[config.mk]
export PLATFORM = ihp-sg13g2
export DESIGN_NAME = flash_sample_reader
export DESIGN_NICKNAME = d
export VERILOG_FILES = /design/src/rtl/flash_sample_reader.sv
export SDC_FILE = /design/constraint.sdc
export NUM_CORES = 1
export LEC_CHECK = 0
export ABC_CLOCK_PERIOD_IN_PS = 1700
export BUFFER_PORTS_ARGS = -buffer_cell sg13g2_buf_2
export CAP_MARGIN = 5
export CORE_MARGIN = 17
export CORE_UTILIZATION = 48
export DETAILED_ROUTE_END_ITERATION = 7
export HOLD_SLACK_MARGIN = 0.12
export PLACE_DENSITY = 0.77
export SLEW_MARGIN = 15
export SYNTH_ARGS = -nofsm -noshare
export SYNTH_HDL_FRONTEND = slang
export SYNTH_SLANG_ARGS = --single-unit
[constraint.sdc]
create_clock -name clk -period 1.7 [get_ports clk]
set_input_delay 0.085 -clock clk [delete_from_list [all_inputs] [get_ports clk]]
set_output_delay 0.085 -clock clk [all_outputs]
set_load 0.01 [all_outputs]
[src/rtl/flash_sample_reader.sv]
// Flash audio playback reader: fetches one 32-bit word over Avalon-MM, plays both
// 16-bit halves on successive sample ticks, then pulses addr_advance to the address FSM.
module flash_sample_reader #(
    parameter int ADDR_W     = 23,
    parameter int SAMPLE_W   = 16,
    parameter int UNDERRUN_W = 8
) (
    input  logic                  clk,
    input  logic                  reset,
    input  logic                  enable,
    input  logic                  sample_tick,
    input  logic                  backward,
    input  logic [ADDR_W-1:0]     address,
    output logic                  addr_advance,
    output logic                  flash_mem_read,
    output logic [ADDR_W-1:0]     flash_mem_address,
    output logic [3:0]            flash_mem_byteenable,
    input  logic                  flash_mem_waitrequest,
    input  logic                  flash_mem_readdatavalid,
    input  logic [2*SAMPLE_W-1:0] flash_mem_readdata,
    output logic [SAMPLE_W-1:0]   audio_sample,
    output logic                  sample_valid,
    output logic [UNDERRUN_W-1:0] underrun_count
);

    typedef enum logic [2:0] {
        S_IDLE,
        S_REQ,
        S_WAIT_DATA,
        S_PLAY1,
        S_PLAY2,
        S_ADV,
        S_SETTLE
    } state_t;

    state_t                r_state;
    logic [2*SAMPLE_W-1:0] r_word;
    logic                  r_bwd;
    logic                  r_drop;

    logic w_fetching;
    logic w_underrun;
    logic w_cnt_full;

    assign flash_mem_byteenable = 4'b1111;

    assign w_fetching = (r_state == S_REQ) || (r_state == S_WAIT_DATA)
                     || (r_state == S_ADV) || (r_state == S_SETTLE);
    assign w_underrun = sample_tick && enable && w_fetching;
    assign w_cnt_full = &underrun_count;

    always_ff @(posedge clk or posedge reset) begin
        if (reset) begin
            r_state           <= S_IDLE;
            r_word            <= '0;
            r_bwd             <= 1'b0;
            r_drop            <= 1'b0;
            addr_advance      <= 1'b0;
            flash_mem_read    <= 1'b0;
            flash_mem_address <= '0;
            audio_sample      <= '0;
            sample_valid      <= 1'b0;
            underrun_count    <= '0;
        end else begin
            sample_valid <= 1'b0;
            addr_advance <= 1'b0;

            if (w_underrun && !w_cnt_full)
                underrun_count <= underrun_count + 1'b1;

            case (r_state)
                S_IDLE: begin
                    r_drop <= 1'b0;
                    if (enable) begin
                        flash_mem_address <= address;
                        flash_mem_read    <= 1'b1;
                        r_state           <= S_REQ;
                    end
                end

                // An accepted read cannot be aborted: losing enable only marks the data for dropping.
                S_REQ: begin
                    if (!enable)
                        r_drop <= 1'b1;
                    if (!flash_mem_waitrequest) begin
                        flash_mem_read <= 1'b0;
                        if (flash_mem_readdatavalid) begin
                            if (r_drop || !enable) begin
                                r_state <= S_IDLE;
                            end else begin
                                r_word  <= flash_mem_readdata;
                                r_state <= S_PLAY1;
                            end
                        end else begin
                            r_state <= S_WAIT_DATA;
                        end
                    end
                end

                S_WAIT_DATA: begin
                    if (!enable)
                        r_drop <= 1'b1;
                    if (flash_mem_readdatavalid) begin
                        if (r_drop || !enable) begin
                            r_state <= S_IDLE;
                        end else begin
                            r_word  <= flash_mem_readdata;
                            r_state <= S_PLAY1;
                        end
                    end
                end

                S_PLAY1: begin
                    if (!enable) begin
                        r_state <= S_IDLE;
                    end else if (sample_tick) begin
                        audio_sample <= backward ? r_word[2*SAMPLE_W-1:SAMPLE_W]
                                                 : r_word[SAMPLE_W-1:0];
                        r_bwd        <= backward;
                        sample_valid <= 1'b1;
                        r_state      <= S_PLAY2;
                    end
                end

                S_PLAY2: begin
                    if (!enable) begin
                        r_state <= S_IDLE;
                    end else if (sample_tick) begin
                        audio_sample <= r_bwd ? r_word[SAMPLE_W-1:0]
                                              : r_word[2*SAMPLE_W-1:SAMPLE_W];
                        sample_valid <= 1'b1;
                        addr_advance <= 1'b1;
                        r_state      <= S_ADV;
                    end
                end

                S_ADV: begin
                    r_state <= S_SETTLE;
                end

                // One spare cycle so the address FSM's new address is on the input before latching.
                S_SETTLE: begin
                    if (enable) begin
                        flash_mem_address <= address;
                        flash_mem_read    <= 1'b1;
                        r_drop            <= 1'b0;
                        r_state           <= S_REQ;
                    end else begin
                        r_state <= S_IDLE;
                    end
                end

                default: r_state <= S_IDLE;
            endcase
        end
    end

endmodule

==> summary.md, run 1 <==
The flow ran to the end, but the final reports show violations. The checks that failed: fanout limit. Tap insertion was completed with 0 tapcells.

For this configuration, the core starts out at a cell density of 50.0%. In this run the remaining antenna-violating nets after routing total 0. The logs give 35 for the number of distinct library cells after synthesis and 769 MHz for the achievable frequency.

The worst setup path is launched from a register. Mean post-synth cell area: 23.9 um2. Data arrives at the worst endpoint at 1.53 ns. From synthesis to final layout, the design area changed by 32.8%. At the pin with the least slew margin, the transition time is 0.325 ns.

Sorting the synthesized cells by how often they occur yields sg13g2_mux2_1 (123), sg13g2_dfrbpq_1 (87), sg13g2_inv_1 (11). The largest voltage drop on the vdd net is 0.0134 V, and the number of buffers inserted by hold repair at cts is 62. The critical path is of the reg -> reg type. The critical path starts at r_state[0].

The logs give 4 for the deepest level of the CTS H-tree and 1 for the number of max-fanout violations in the final report. The routed layout has 3,081 vias. The xor/xnor cell area share of the yosys netlist was 0.192%; the number of endpoints failing setup at the final stage was 0.

The portion of the clock cycle consumed by the worst path in the final layout was 76.5%; the TritonCTS buffer count was 17. In this run the standard cell core region covers 0.0151 mm2. For the global placement routability congestion, the log shows 0.496. The clock passes through at most 2 buffers.

Entering global routing, the biggest net connects 17 pins. The die boundary height came out at 159 um. The cell count after synthesis came out at 316. Cells fill 66.4% of the core in the end.

Total wire length: 15.0 mm. The largest family of logic cells by synthesized area was multiplexers. Clock tree synthesis selected as its root buffer the cell sg13g2_buf_4. The logs give 0 for the total global routing overflow and 1 for the total of warnings raised by yosys. The synthesized design devotes to its leading area cell type 56.4% of total area. Max-cap violations in this run came to 0. TritonCTS built the clock tree.

Dividing total power by cell area gives a power density of 811 mW/mm2. After floorplanning, the core was divided into 32 placement rows. Summing the areas of all compound-gate instances in the mapped netlist gives 3.29% of the synthesized area. After synthesis, flip-flops and latches occupy 56.4% of the total area. The share of post-route cells with drive strength above 1 is 26.3%, and the number of antenna violations at the first check in global routing is 0. For this design, the sink count on the clock tree is 87.

Dividing the detail-routed via count by the number of cells gives 5.79. The maximum fanout along the worst path came out at 8. The top-level port count was 116.

After detailed routing, the average wire length per cell comes to 28.3 um. The simple-gate share of the synthesized area is 5.79%, and the minimum clock period after layout is 1.30 ns. The final-layout setup total negative slack was 0 ns.

The overall die width was 159 um; the post-synthesis mux area share was 29.8%. For the hold violation count in the final report, the log shows 0. The number of flip-flops and latches in the synthesized netlist was 87; the count of buffering cells on the critical path with inverters included was 1. The tools report the number of post-CTS setup repair buffers as 0. The number of antenna diodes in the final layout is 0. The count of cells in the finished layout, fillers not included, comes to 532.

For flop-to-flop paths, the worst setup slack is 0.40 ns. The logs give 410 nW for the standby leakage power and 3,295 for the via count of the first global-routing pass. After detailed routing, the number of remaining DRC violations is 0. At the later pin of the worst-skew pair, clock insertion delay measures 0.34 ns.

The setup skew after layout was 0.00535 ns. The wire-length estimate of the detail-placed layout is 10.9 mm. The first global-routing pass estimated 23.5 mm of wire. On the critical path, the stage with the largest delay is an instance of sg13g2_o21ai_1. The max-slew violation total from the final report was 0. Number of violations reported at the end of detailed-routing iteration 0: 157. The type of the most critical hold path is in -> reg. On the worst path, the slowest cell contributes a delay of 0.28 ns.

The pre-antenna-repair detailed-routing pass consisted of 6 iterations. The cell type with the highest occurrence count on the critical path was sg13g2_nor2b_1. Required time of the critical path: 1.92 ns.

The worst hold path begins at backward. The element type at the critical path end was a register. After the last flow step, the layout net total stands at 587. The worst register-to-register path begins at r_state[0]. Including well taps, the total number of placed cells is 444. Global routing consumed, over all layers together, 8.20% of the routing resources. Top cell family by delay on the critical path: compound AO/OA/AOI/OAI gates. By area the synthesized netlist is led by sg13g2_dfrbpq_1 (56%), sg13g2_mux2_1 (30%), sg13g2_o21ai_1 (1.2%). The biggest area contributor in the post-synthesis netlist is sg13g2_dfrbpq_1. The number of port buffers was 111. For this run, the leading register cell type out of synthesis is sg13g2_dfrbpq_1. By instance count, the leading cell after synthesis is sg13g2_mux2_1. Post-CTS repair changed the size of 0 cells. The clock edge transition at the registers on the reported setup and hold paths was 0.04 ns; the cell area after synthesis was 0.00755 mm2.

Traced cell by cell, the critical path runs through nor2b_1, nor2b_1, o21ai_1, buf_1, mux2_1. The worst pin sits at a relative slew slack of 87.1%. The die covers 0.0254 mm2. Setup repair after global routing left no endpoint under its margin.
==> logic make-up (layout without fill, tap and decap cells) <==
logic type,after synthesis,after routing
xor+xnor,1,1
flops,87,87
other cells,1,4
compound gates,25,25
simple gates,46,46
mux,124,124
buf+inv,32,245
==> area by class of cell <==
class | instances | area, um2
sequential | 87 | 4260
multi-input combinational | 196 | 2950
clock inverter | 9 | 49.0
fill | 664 | 5070
timing repair buffer | 208 | 2280
inverter | 11 | 61.7
tie | 4 | 29.0
clock buffer | 17 | 392
==> report_power, final <==
part	switching, W	internal, W
Combinational	0.000877	0.00147
Sequential	0.000436	0.00409
Clock	0.000540	0.000726
Total	0.00185	0.00628
==> worst reg2reg max path: cells and delay by family, from the launching register on <==
| family | cells | stage delay, ns |
|---|---|---|
| buf+inv | 1 | 0.29 |
| flops | 1 | 0.22 |
| simple gates | 2 | 0.19 |
| compound gates | 1 | 0.28 |
| mux | 1 | 0.21 |
==> layer usage <==
layer | GRT usage (%) | wire [um]
Metal5 | 0 | 0
Metal2 | 23.2 | 9150
Metal3 | 10.9 | 5570
Metal4 | 0.267 | 318
==> placed cells by master, fill, tap and decap left out, types with 2 or more instances in the layout <==
master,n
sg13g2_mux2_1,123
sg13g2_a22oi_1,4
sg13g2_dfrbpq_1,87
sg13g2_inv_1,19
sg13g2_and4_1,2
sg13g2_nor2_1,8
sg13g2_o21ai_1,10
sg13g2_buf_4,2
sg13g2_tiehi,4
sg13g2_nand2_1,6
sg13g2_buf_2,113
sg13g2_buf_8,16
sg13g2_nand2b_1,5
sg13g2_nand4_1,3
sg13g2_or2_1,2
sg13g2_a21oi_1,8
sg13g2_dlygate4sd3_1,62
sg13g2_nand3_1,5
sg13g2_nor2b_1,5
sg13g2_buf_1,32
==> flip-flops by register name, summed over array words and instances (netlist names) <==
signal	count
addr_advance	1
underrun_count	8
r_drop	1
r_bwd	1
flash_mem_read	1
r_word	32
r_state	3
sample_valid	1
audio_sample	16
flash_mem_address	23
==> stage by stage <==
stage / hold WS (ns) / area, um2 / total power [W] / setup WS [ns]
2_1_floorplan: 0.166 / 7580 / 0.00606 / 0.583
3_3_place_gp: 0.262 / 8580 / 0.00670 / 0.463
3_5_place_dp: 0.263 / 8580 / 0.00679 / 0.396
4_1_cts: 0.194 / 10000 / 0.00816 / 0.381
5_1_grt: 0.198 / 10000 / 0.00856 / 0.275
6_report: 0.196 / 10000 / 0.00813 / 0.399
==> path summary, 6_finish.rpt <==
| check | endpoint | depth (start not counted) |
|---|---|---|
| min in group asynchronous | flash_mem_address[12] | 3 |
| hold reg to reg | audio_sample[5] | 1 |
| hold / removal | r_bwd | 3 |
| setup reg to reg | r_word[5] | 5 |
| setup / recovery | r_word[5] | 5 |
| max in group asynchronous | r_word[1] | 5 |
Note: power is estimated with default switching activity, not from simulation.
==> run 2: changes to the inputs <==
Settings changed: ABC_AREA set to 1, ABC_CLOCK_PERIOD_IN_PS 1700 to 1310, CORE_UTILIZATION 48 to 50, PLACE_DENSITY 0.77 to 0.78.
Clock period 1.7 ns to 1.31 ns, I/O delays scaled along.
==> run 2 against run 1 <==
  * The run still ends with fanout limit unresolved
  * Routed wire length shrank 1.1%
  * Maximum frequency grew 7.2%
  * Clock power grew 28%
  * Clock skew shrank 0.0020 ns
  * Hold slack gained 0.086 ns
  * Clock-buffer cell count is the same
  * Critical path type unchanged
  * Critical endpoint is now r_state[0]
  * Largest cell class unchanged
==> summary.md, run 2 <==
The run finished, with violations left. The final reports fail on fanout limit. In this run the horizontal extent of the chip is 153 um.

In this run the number of H-tree levels came out at 4. The run gives 51.0% as the effective utilization at floorplan. The tools report the number of post-CTS setup repair buffers as 0. The detailed-route via count was 3,394; the ratio of routed vias to standard cells was 5.40. The top cell types in the final layout, fill and taps aside, are sg13g2_buf_2 (128), sg13g2_dfrbpq_1 (84), sg13g2_nand2_1 (82). The wire length of the first global-routing pass was 23.4 mm.

The number of standard cells after synthesis was 402; the global placement routability congestion was 0.507. Number of antenna violations at the first check in global routing: 0. In this run, CTS created clock tree buffers numbering 17. The hold violation count in the final report is 0. At the later pin of the worst-skew pair, clock insertion delay measures 0.33 ns. In the final layout, the registers with the most flip-flops are r_word (32), flash_mem_address (23), audio_sample (16). The logs give 0 for the max-slew violation total from the final report and 0.00337 ns for the setup skew after layout. TritonCTS built the clock tree. The final HPWL from detailed placement is 10.8 mm. sg13g2_dfrbpq_1 is the most common cell in the netlist. For the achievable frequency, the log shows 824 MHz.

In this run the worst path has a maximum fanout of 6. STA classifies the critical path startpoint as a register. Setup repair after global routing left no endpoint under its margin. The total global routing overflow is 0.

The tools report the total of warnings raised by yosys as 1. The mapped netlist covers 0.00712 mm2. In the synthesized netlist, the cells that appear most often are sg13g2_dfrbpq_1 (87), sg13g2_nand2_1 (83), sg13g2_o21ai_1 (69). The die covers 0.0235 mm2. Leaving out fill and tap cells, the most frequent cell in the layout is sg13g2_buf_2. Tracing the worst setup path back leads to its startpoint at r_state[0]. By area the synthesized netlist is led by sg13g2_dfrbpq_1 (60%), sg13g2_o21ai_1 (8.8%), sg13g2_nand2_1 (8.5%). After layout, the worst setup slack is 0.0971 ns.

In this run, distinct cell masters in the synthesized netlist total 25. The register with the most flip-flops in the layout has 32 of them. The worst path uses 92.6% of the clock period. After detailed routing, the average wire length per cell comes to 23.7 um.

The number of endpoints failing setup at the final stage was 0; the minimum clock period after layout was 1.21 ns. Clock edge transition at the registers on the reported setup and hold paths: 0.04 ns. The min-delay analysis places its worst path in the category in -> reg. Of the synthesized area, sequential elements account for 59.9%. Counting flops and latches in the post-synthesis netlist gives 87. Of all cell types, the one taking the most synthesized area is sg13g2_dfrbpq_1. Summed over all layers, the routed wires come to 14.9 mm. For this run, design rule violations remaining after detail routing come to 0.

The placeable core area is 0.0139 mm2. For the maximum number of pins on one net before global-route repair, the log shows 17. The largest voltage drop on the vdd net is 0.0110 V, and the portion of synthesized cell area occupied by the leading cell type is 59.9%. The ratio of total power to cell area works out to 999 mW/mm2. The required time of the critical path came out at 1.52 ns. Worst slack at placement: 0.0180 ns. Dividing the synthesized area by the synthesized cell count gives 17.7 um2. The area growth from synthesis to final layout was 36.5%; the final-layout setup total negative slack was 0 ns.

Most instantiated flip-flop cell in the synthesis netlist: sg13g2_dfrbpq_1. The run gives 31 as the cell row count. For this design, the sink count on the clock tree is 87. Input and output buffers added on the ports amount to 111. The number of max-fanout violations in the final report was 1; the via count of the first global-routing pass was 3,521. STA puts the critical path data arrival time at 1.43 ns. The detailed router finished its first iteration with 197 violations. The flow inserted 0 tap cells.

Number of inserted filler cells in the final layout: 617. The post-route netlist has 26.8% of its cells at a drive strength greater than 1. For this design the top-level I/O count stands at 116.

The run gives 0 as the number of routed nets with antenna violations. In this run the most critical hold path is launched from flash_mem_readdata[0]. The run gives 2 as the maximum buffer depth of the clock tree. The worst hold path passes through 4 cells. The number of maximum-capacitance violations came out at 0. The number of antenna diodes in the final layout is 0. At the end of the flow the core is filled with cells to 69.7%.

For the global router's overall resource usage, the log shows 8.69%. For the standby leakage power, the log shows 349 nW. The total design power is 0.00971 W, and the final net count is 683.

The tools report the master cell of the clock root buffer as sg13g2_buf_4. The register with the most flip-flops in the final layout is r_word. For the number of optimization iterations in the first detailed-route pass, the log shows 4. The transition time at the pin with the least slew margin came out at 0.239 ns. The kind of critical path is reg -> reg.

The die boundary height works out to 153 um. The tools report the critical register-to-register path startpoint as r_state[0]. The worst pin sits at a relative slew slack of 90.5%.

Counting cells, the worst reg-to-reg path comes to 9. STA classifies the critical path endpoint as a register.
[run 2: cell types whose count changed after synthesis, moves of 4 or more]
cell and delta:
sg13g2_nand2_1 +77, sg13g2_nand3_1 +9, sg13g2_nand2_2 +4, sg13g2_a22oi_1 -4, sg13g2_o21ai_1 +59, sg13g2_buf_2 -4
sg13g2_inv_1 +34, sg13g2_nor2_1 +20, sg13g2_mux2_1 -100
[run 2: layout make-up]
class,instances,area (um2),area share [%]
flip-flops and latches,87,4270,43.9
repair buffers,216,2400,24.7
multi-input cells,246,2290,23.6
clock buffers,17,392,4.03
inverters,49,283,2.91
clock inverters,9,49.0,0.504
tie cells,4,29.0,0.299
[run 2: power by group]
part | internal [W] | switching (W)
registers | 0.00521 | 0.000455
logic | 0.00122 | 0.00120
clock network | 0.000941 | 0.000676
[run 2: logic make-up after synthesis]
| kind of cell | synth area share (%) |
|---|---|
| compound gates | 10.0 |
| xor+xnor | 0.612 |
| buf+inv | 7.90 |
| flops | 59.9 |
| mux | 5.86 |
| other cells | 0.102 |
| simple gates | 15.6 |
[run 2: final timing paths]
check                                   endpoint  slack, ns
max                                   r_state[0]        0.1
min                                    r_word[0]       0.28
max reg2reg                           r_state[0]        0.1
min reg2reg                      audio_sample[2]       0.29
max in group asynchronous        audio_sample[4]       0.47
min in group asynchronous  flash_mem_address[21]       0.40
[run 2: timing repair]
action                                  in CTS  in global routing
resized for setup                            0                  8
hold buffers                                64                  0
hold endpoints to repair                    76                  0
endpoints found under the setup margin       0                 29
[run 2: per-stage QoR]
stage | hold slack, ns | instance area [um2] | instances
6_report | 0.281 | 9720 | 628
5_1_grt | 0.263 | 9720 | 628
4_1_cts | 0.262 | 9700 | 628
3_5_place_dp | 0.241 | 8210 | 538
3_3_place_gp | 0.239 | 8210 | 538
2_1_floorplan | 0.171 | 7140 | 405
[run 2: critical path: stages, from the launching register on]
cell and delay [ns]:
sg13g2_dfrbpq_2 0.23, sg13g2_inv_2 0.06, sg13g2_nor2_2 0.09, sg13g2_nand3_1 0.09
sg13g2_nand2_1 0.05, sg13g2_nand2_1 0.05, sg13g2_nand2_1 0.04, sg13g2_nand2_1 0.05
sg13g2_dlygate4sd3_1 0.38, sg13g2_a21oi_1 0.06
[run 2: per-layer routing]
metal / vias to the layer above / wire, um / track usage (%) / share of wire, %
Metal2: 1520 / 8530 / 23.2 / 57
Metal3: 77 / 5970 / 12.6 / 40
Metal4: 2 / 368 / 0.271 / 2.5
Metal1: 1795 / - / - / -
Metal5: - / 8 / 0 / 0.054
==> run 3: changes to the inputs <==
Settings changed: CELL_PAD_IN_SITES_DETAIL_PLACEMENT set to 1, CELL_PAD_IN_SITES_GLOBAL_PLACEMENT set to 1, CORE_UTILIZATION 50 to 42, PLACE_DENSITY 0.78 to unset, PLACE_DENSITY_LB_ADDON set to 0.1.
==> run 3 against run 2 <==
  * The flow still finishes with violations (fanout limit)
  * Cell count rose by 1.3%
  * Hold slack got worse by 0.15 ns
  * Maximum frequency down 0.44%
  * Clock skew up 0.0032 ns
  * Via count shrank 0.80%
  * Combinational power is essentially flat
  * Utilization down 9.5 points
  * First-iteration DRC count fell by 41%
  * Critical path depth shrank 3
==> summary.md, run 3 (synthesized netlist as in run 2, its figures left out) <==
In this run the tool buffered the top-level ports with 111 buffer cells. Number of endpoints failing setup at the final stage: 0. For this block, the initial DRC count from the detailed router was 117. Once detail routing completed, the nets flagged for antenna violations numbered 0. The switching power share of the total works out to 24.2%. The clock drives 87 sinks. At the later pin of the worst-skew pair, clock insertion delay measures 0.34 ns. Max-cap violations in this run came to 0.

Dividing the detail-routed via count by the number of cells gives 5.29. The global router's overall resource usage is 7.95%. The run gives 0 as the max-slew violation total from the final report. The required time of the critical path was 1.52 ns.

The clock passes through at most 2 buffers. In this run the static leakage power is 418 nW. The hold slack was 0.131 ns; the overall die width was 164 um.

The number of max-fanout violations in the final report is 1, and the ratio of total power to cell area is 998 mW/mm2. The final reports fail on fanout limit. The tools report the achievable frequency as 821 MHz. The H-tree was split into 4 levels. The hold violation count in the final report was 0.

The worst register-to-register path begins at r_state[2]. Minimum clock period after layout: 1.22 ns. The top layer used by detailed routing was Metal4. The commonest non-fill, non-tap cell in the layout was sg13g2_buf_2. The run finished, with violations left. The total internal power is 0.00736 W, and the tapcell count is 0.

In this run the count of I/O pins placed on the die edge is 116. The tightest min-delay check is of the in -> async type. The tools report the worst-case register-to-register setup slack as 0.09 ns. The area enclosed by the die boundary came out at 0.0270 mm2. In this run the vertical extent of the chip is 164 um. Dividing the detail-routed wire length by the instance count gives 24.3 um.

At the worst endpoint, the arrival time is 1.43 ns. The largest registers in the layout are r_word (32), flash_mem_address (23), audio_sample (16). After detailed routing, the Metal4 layer carries 106 um of wire.

Counting the buffers created by CTS gives 17. The worst setup path is launched from a register. After filler insertion, the fill cell instance count of the layout stands at 1,040.

The area growth from synthesis to final layout is 36.7%, and the portion of the clock cycle consumed by the worst path in the final layout is 93.0%. Total design power: 0.00971 W. The largest voltage drop on the vdd net was 0.00981 V. In this run the clock root is driven by a sg13g2_buf_4.

Number of antenna repair diodes: 0. Measured in cells, the most critical reg-to-reg path has a length of 6. Setup slack closes at 0.0917 ns.

The net switching power came out at 0.00235 W. Global placement routability congestion: 0.492. Fraction of power consumed by the clock network: 16.8%. The total overflow left after global routing is 0.

For the via count of the first global-routing pass, the log shows 3,661. Summing over every cut layer, the via total after detailed routing is 3,367. After detailed routing, the number of remaining DRC violations is 0.

Setup total negative slack on the finished layout was measured at 0 ns. The routed design uses 6.32 mm of Metal3 wire. Setup repair after global routing left no endpoint under its margin. The register with the most flip-flops in the final layout is r_word.

In this run the tightest slew margin relative to its limit is 91.3%. The tools report the placeable core area as 0.0162 mm2. The wire length of the first global-routing pass is 24.3 mm, and the share of post-route cells with drive strength above 1 is 25.9%. Entering global routing, the biggest net connects 17 pins. For this run, the detailed router's first-pass iteration total came to 4.

The routed design has 15.5 mm of wire. The cell row count was 33; the maximum fanout along the worst path was 8. The kind of critical path is reg -> reg.

For the final database, setup skew stands at 0.00660 ns. At the end of the flow, the number of nets in the layout was 691. Clock-pin slew was measured on the worst setup and hold paths at 0.04 ns. For this configuration, the core starts out at a cell density of 44.0%. For the pin with the worst max-slew slack, the measured transition is 0.217 ns. The worst setup path is captured at a register. The worst register-to-register path ends at flash_mem_address[15].

Summed over all nets, the half-perimeter wirelength after detailed placement is 11.6 mm. Combinational share of power: 25.2%. In the layout the commonest cells are sg13g2_buf_2 (127), sg13g2_dfrbpq_1 (86), sg13g2_nand2_1 (82). The register with the most flip-flops in the layout has 32 of them. For the detailed-routing wirelength on Metal2, the log shows 9.06 mm. Prior to clock tree synthesis, the placed netlist has a worst setup slack of 0.0105 ns. TritonCTS built the clock tree. The number of antenna violations at the first check in global routing was 0; the sequential share of power was 58.1%.
[run 3: changes by cell type in the layout (fill, tap and decap cells not counted)]
cell	change
sg13g2_buf_1	+12
sg13g2_buf_8	-1
sg13g2_buf_2	-1
sg13g2_dfrbpq_2	-2
sg13g2_dfrbpq_1	+2
sg13g2_buf_4	+1
sg13g2_dlygate4sd3_1	-3
[run 3: routing by layer]
layer	GRT usage, %	vias to the layer above
Metal1	-	1812
Metal3	11.7	17
Metal4	0	0
Metal5	0	-
Metal2	21.2	1538
[run 3: power by group through the flow]
stage	Clock, W	Combinational, W	Sequential [W]
2_1_floorplan	0	0.00136	0.00570
3_3_place_gp	0	0.00225	0.00565
3_5_place_dp	0	0.00231	0.00568
4_1_cts	0.00167	0.00245	0.00565
5_1_grt	0.00176	0.00272	0.00574
6_report	0.00163	0.00245	0.00564
[run 3: stage by stage]
| stage | cells | area [um2] | util (%) |
|---|---|---|---|
| 6_report | 636 | 9730 | 60.2 |
| 5_1_grt | 636 | 9730 | 60.2 |
| 4_1_cts | 636 | 9720 | 60.1 |
| 3_5_place_dp | 548 | 8270 | 51.2 |
| 3_3_place_gp | 548 | 8270 | 51.2 |
| 2_1_floorplan | 405 | 7140 | - |
[run 3: final cells by class]
cell class                      instances  area (um2)  area share (%)
Multi-Input combinational cell        246        2290            23.5
Inverter                               49         283            2.91
Clock inverter                          9        49.0           0.503
Timing Repair Buffer                  224        2420            24.9
Clock buffer                           17         392            4.03
Sequential cell                        87        4260            43.8
Tie cell                                4        29.0           0.298
[run 3: worst max-delay path by stage]
stage	slack, ns	endpoint	startpoint	cells past startpoint
floorplan	0.28	addr_advance	reset	1
global placement	0.09	r_word[9]	r_state[0]	10
detailed placement	0.01	r_word[0]	r_state[0]	10
CTS	0.0008	r_word[0]	r_state[0]	10
global route	0.006	flash_mem_address[15]	r_state[2]	6
finish	0.09	flash_mem_address[15]	r_state[2]	6
[run 3: timing repair]
item	CTS	global route
hold buffers	62	0
endpoints found under the hold margin	68	0
gates resized for setup	0	9
setup endpoints to repair	0	32
setup buffers	0	1
[run 3: worst max-delay path, cell delays in order (launching register included)]
cell and delay (ns):
sg13g2_dfrbpq_1 0.18, sg13g2_buf_4 0.10, sg13g2_nor3_1 0.13, sg13g2_inv_1 0.08, sg13g2_a21oi_2 0.18, sg13g2_buf_2 0.21
sg13g2_mux2_1 0.20
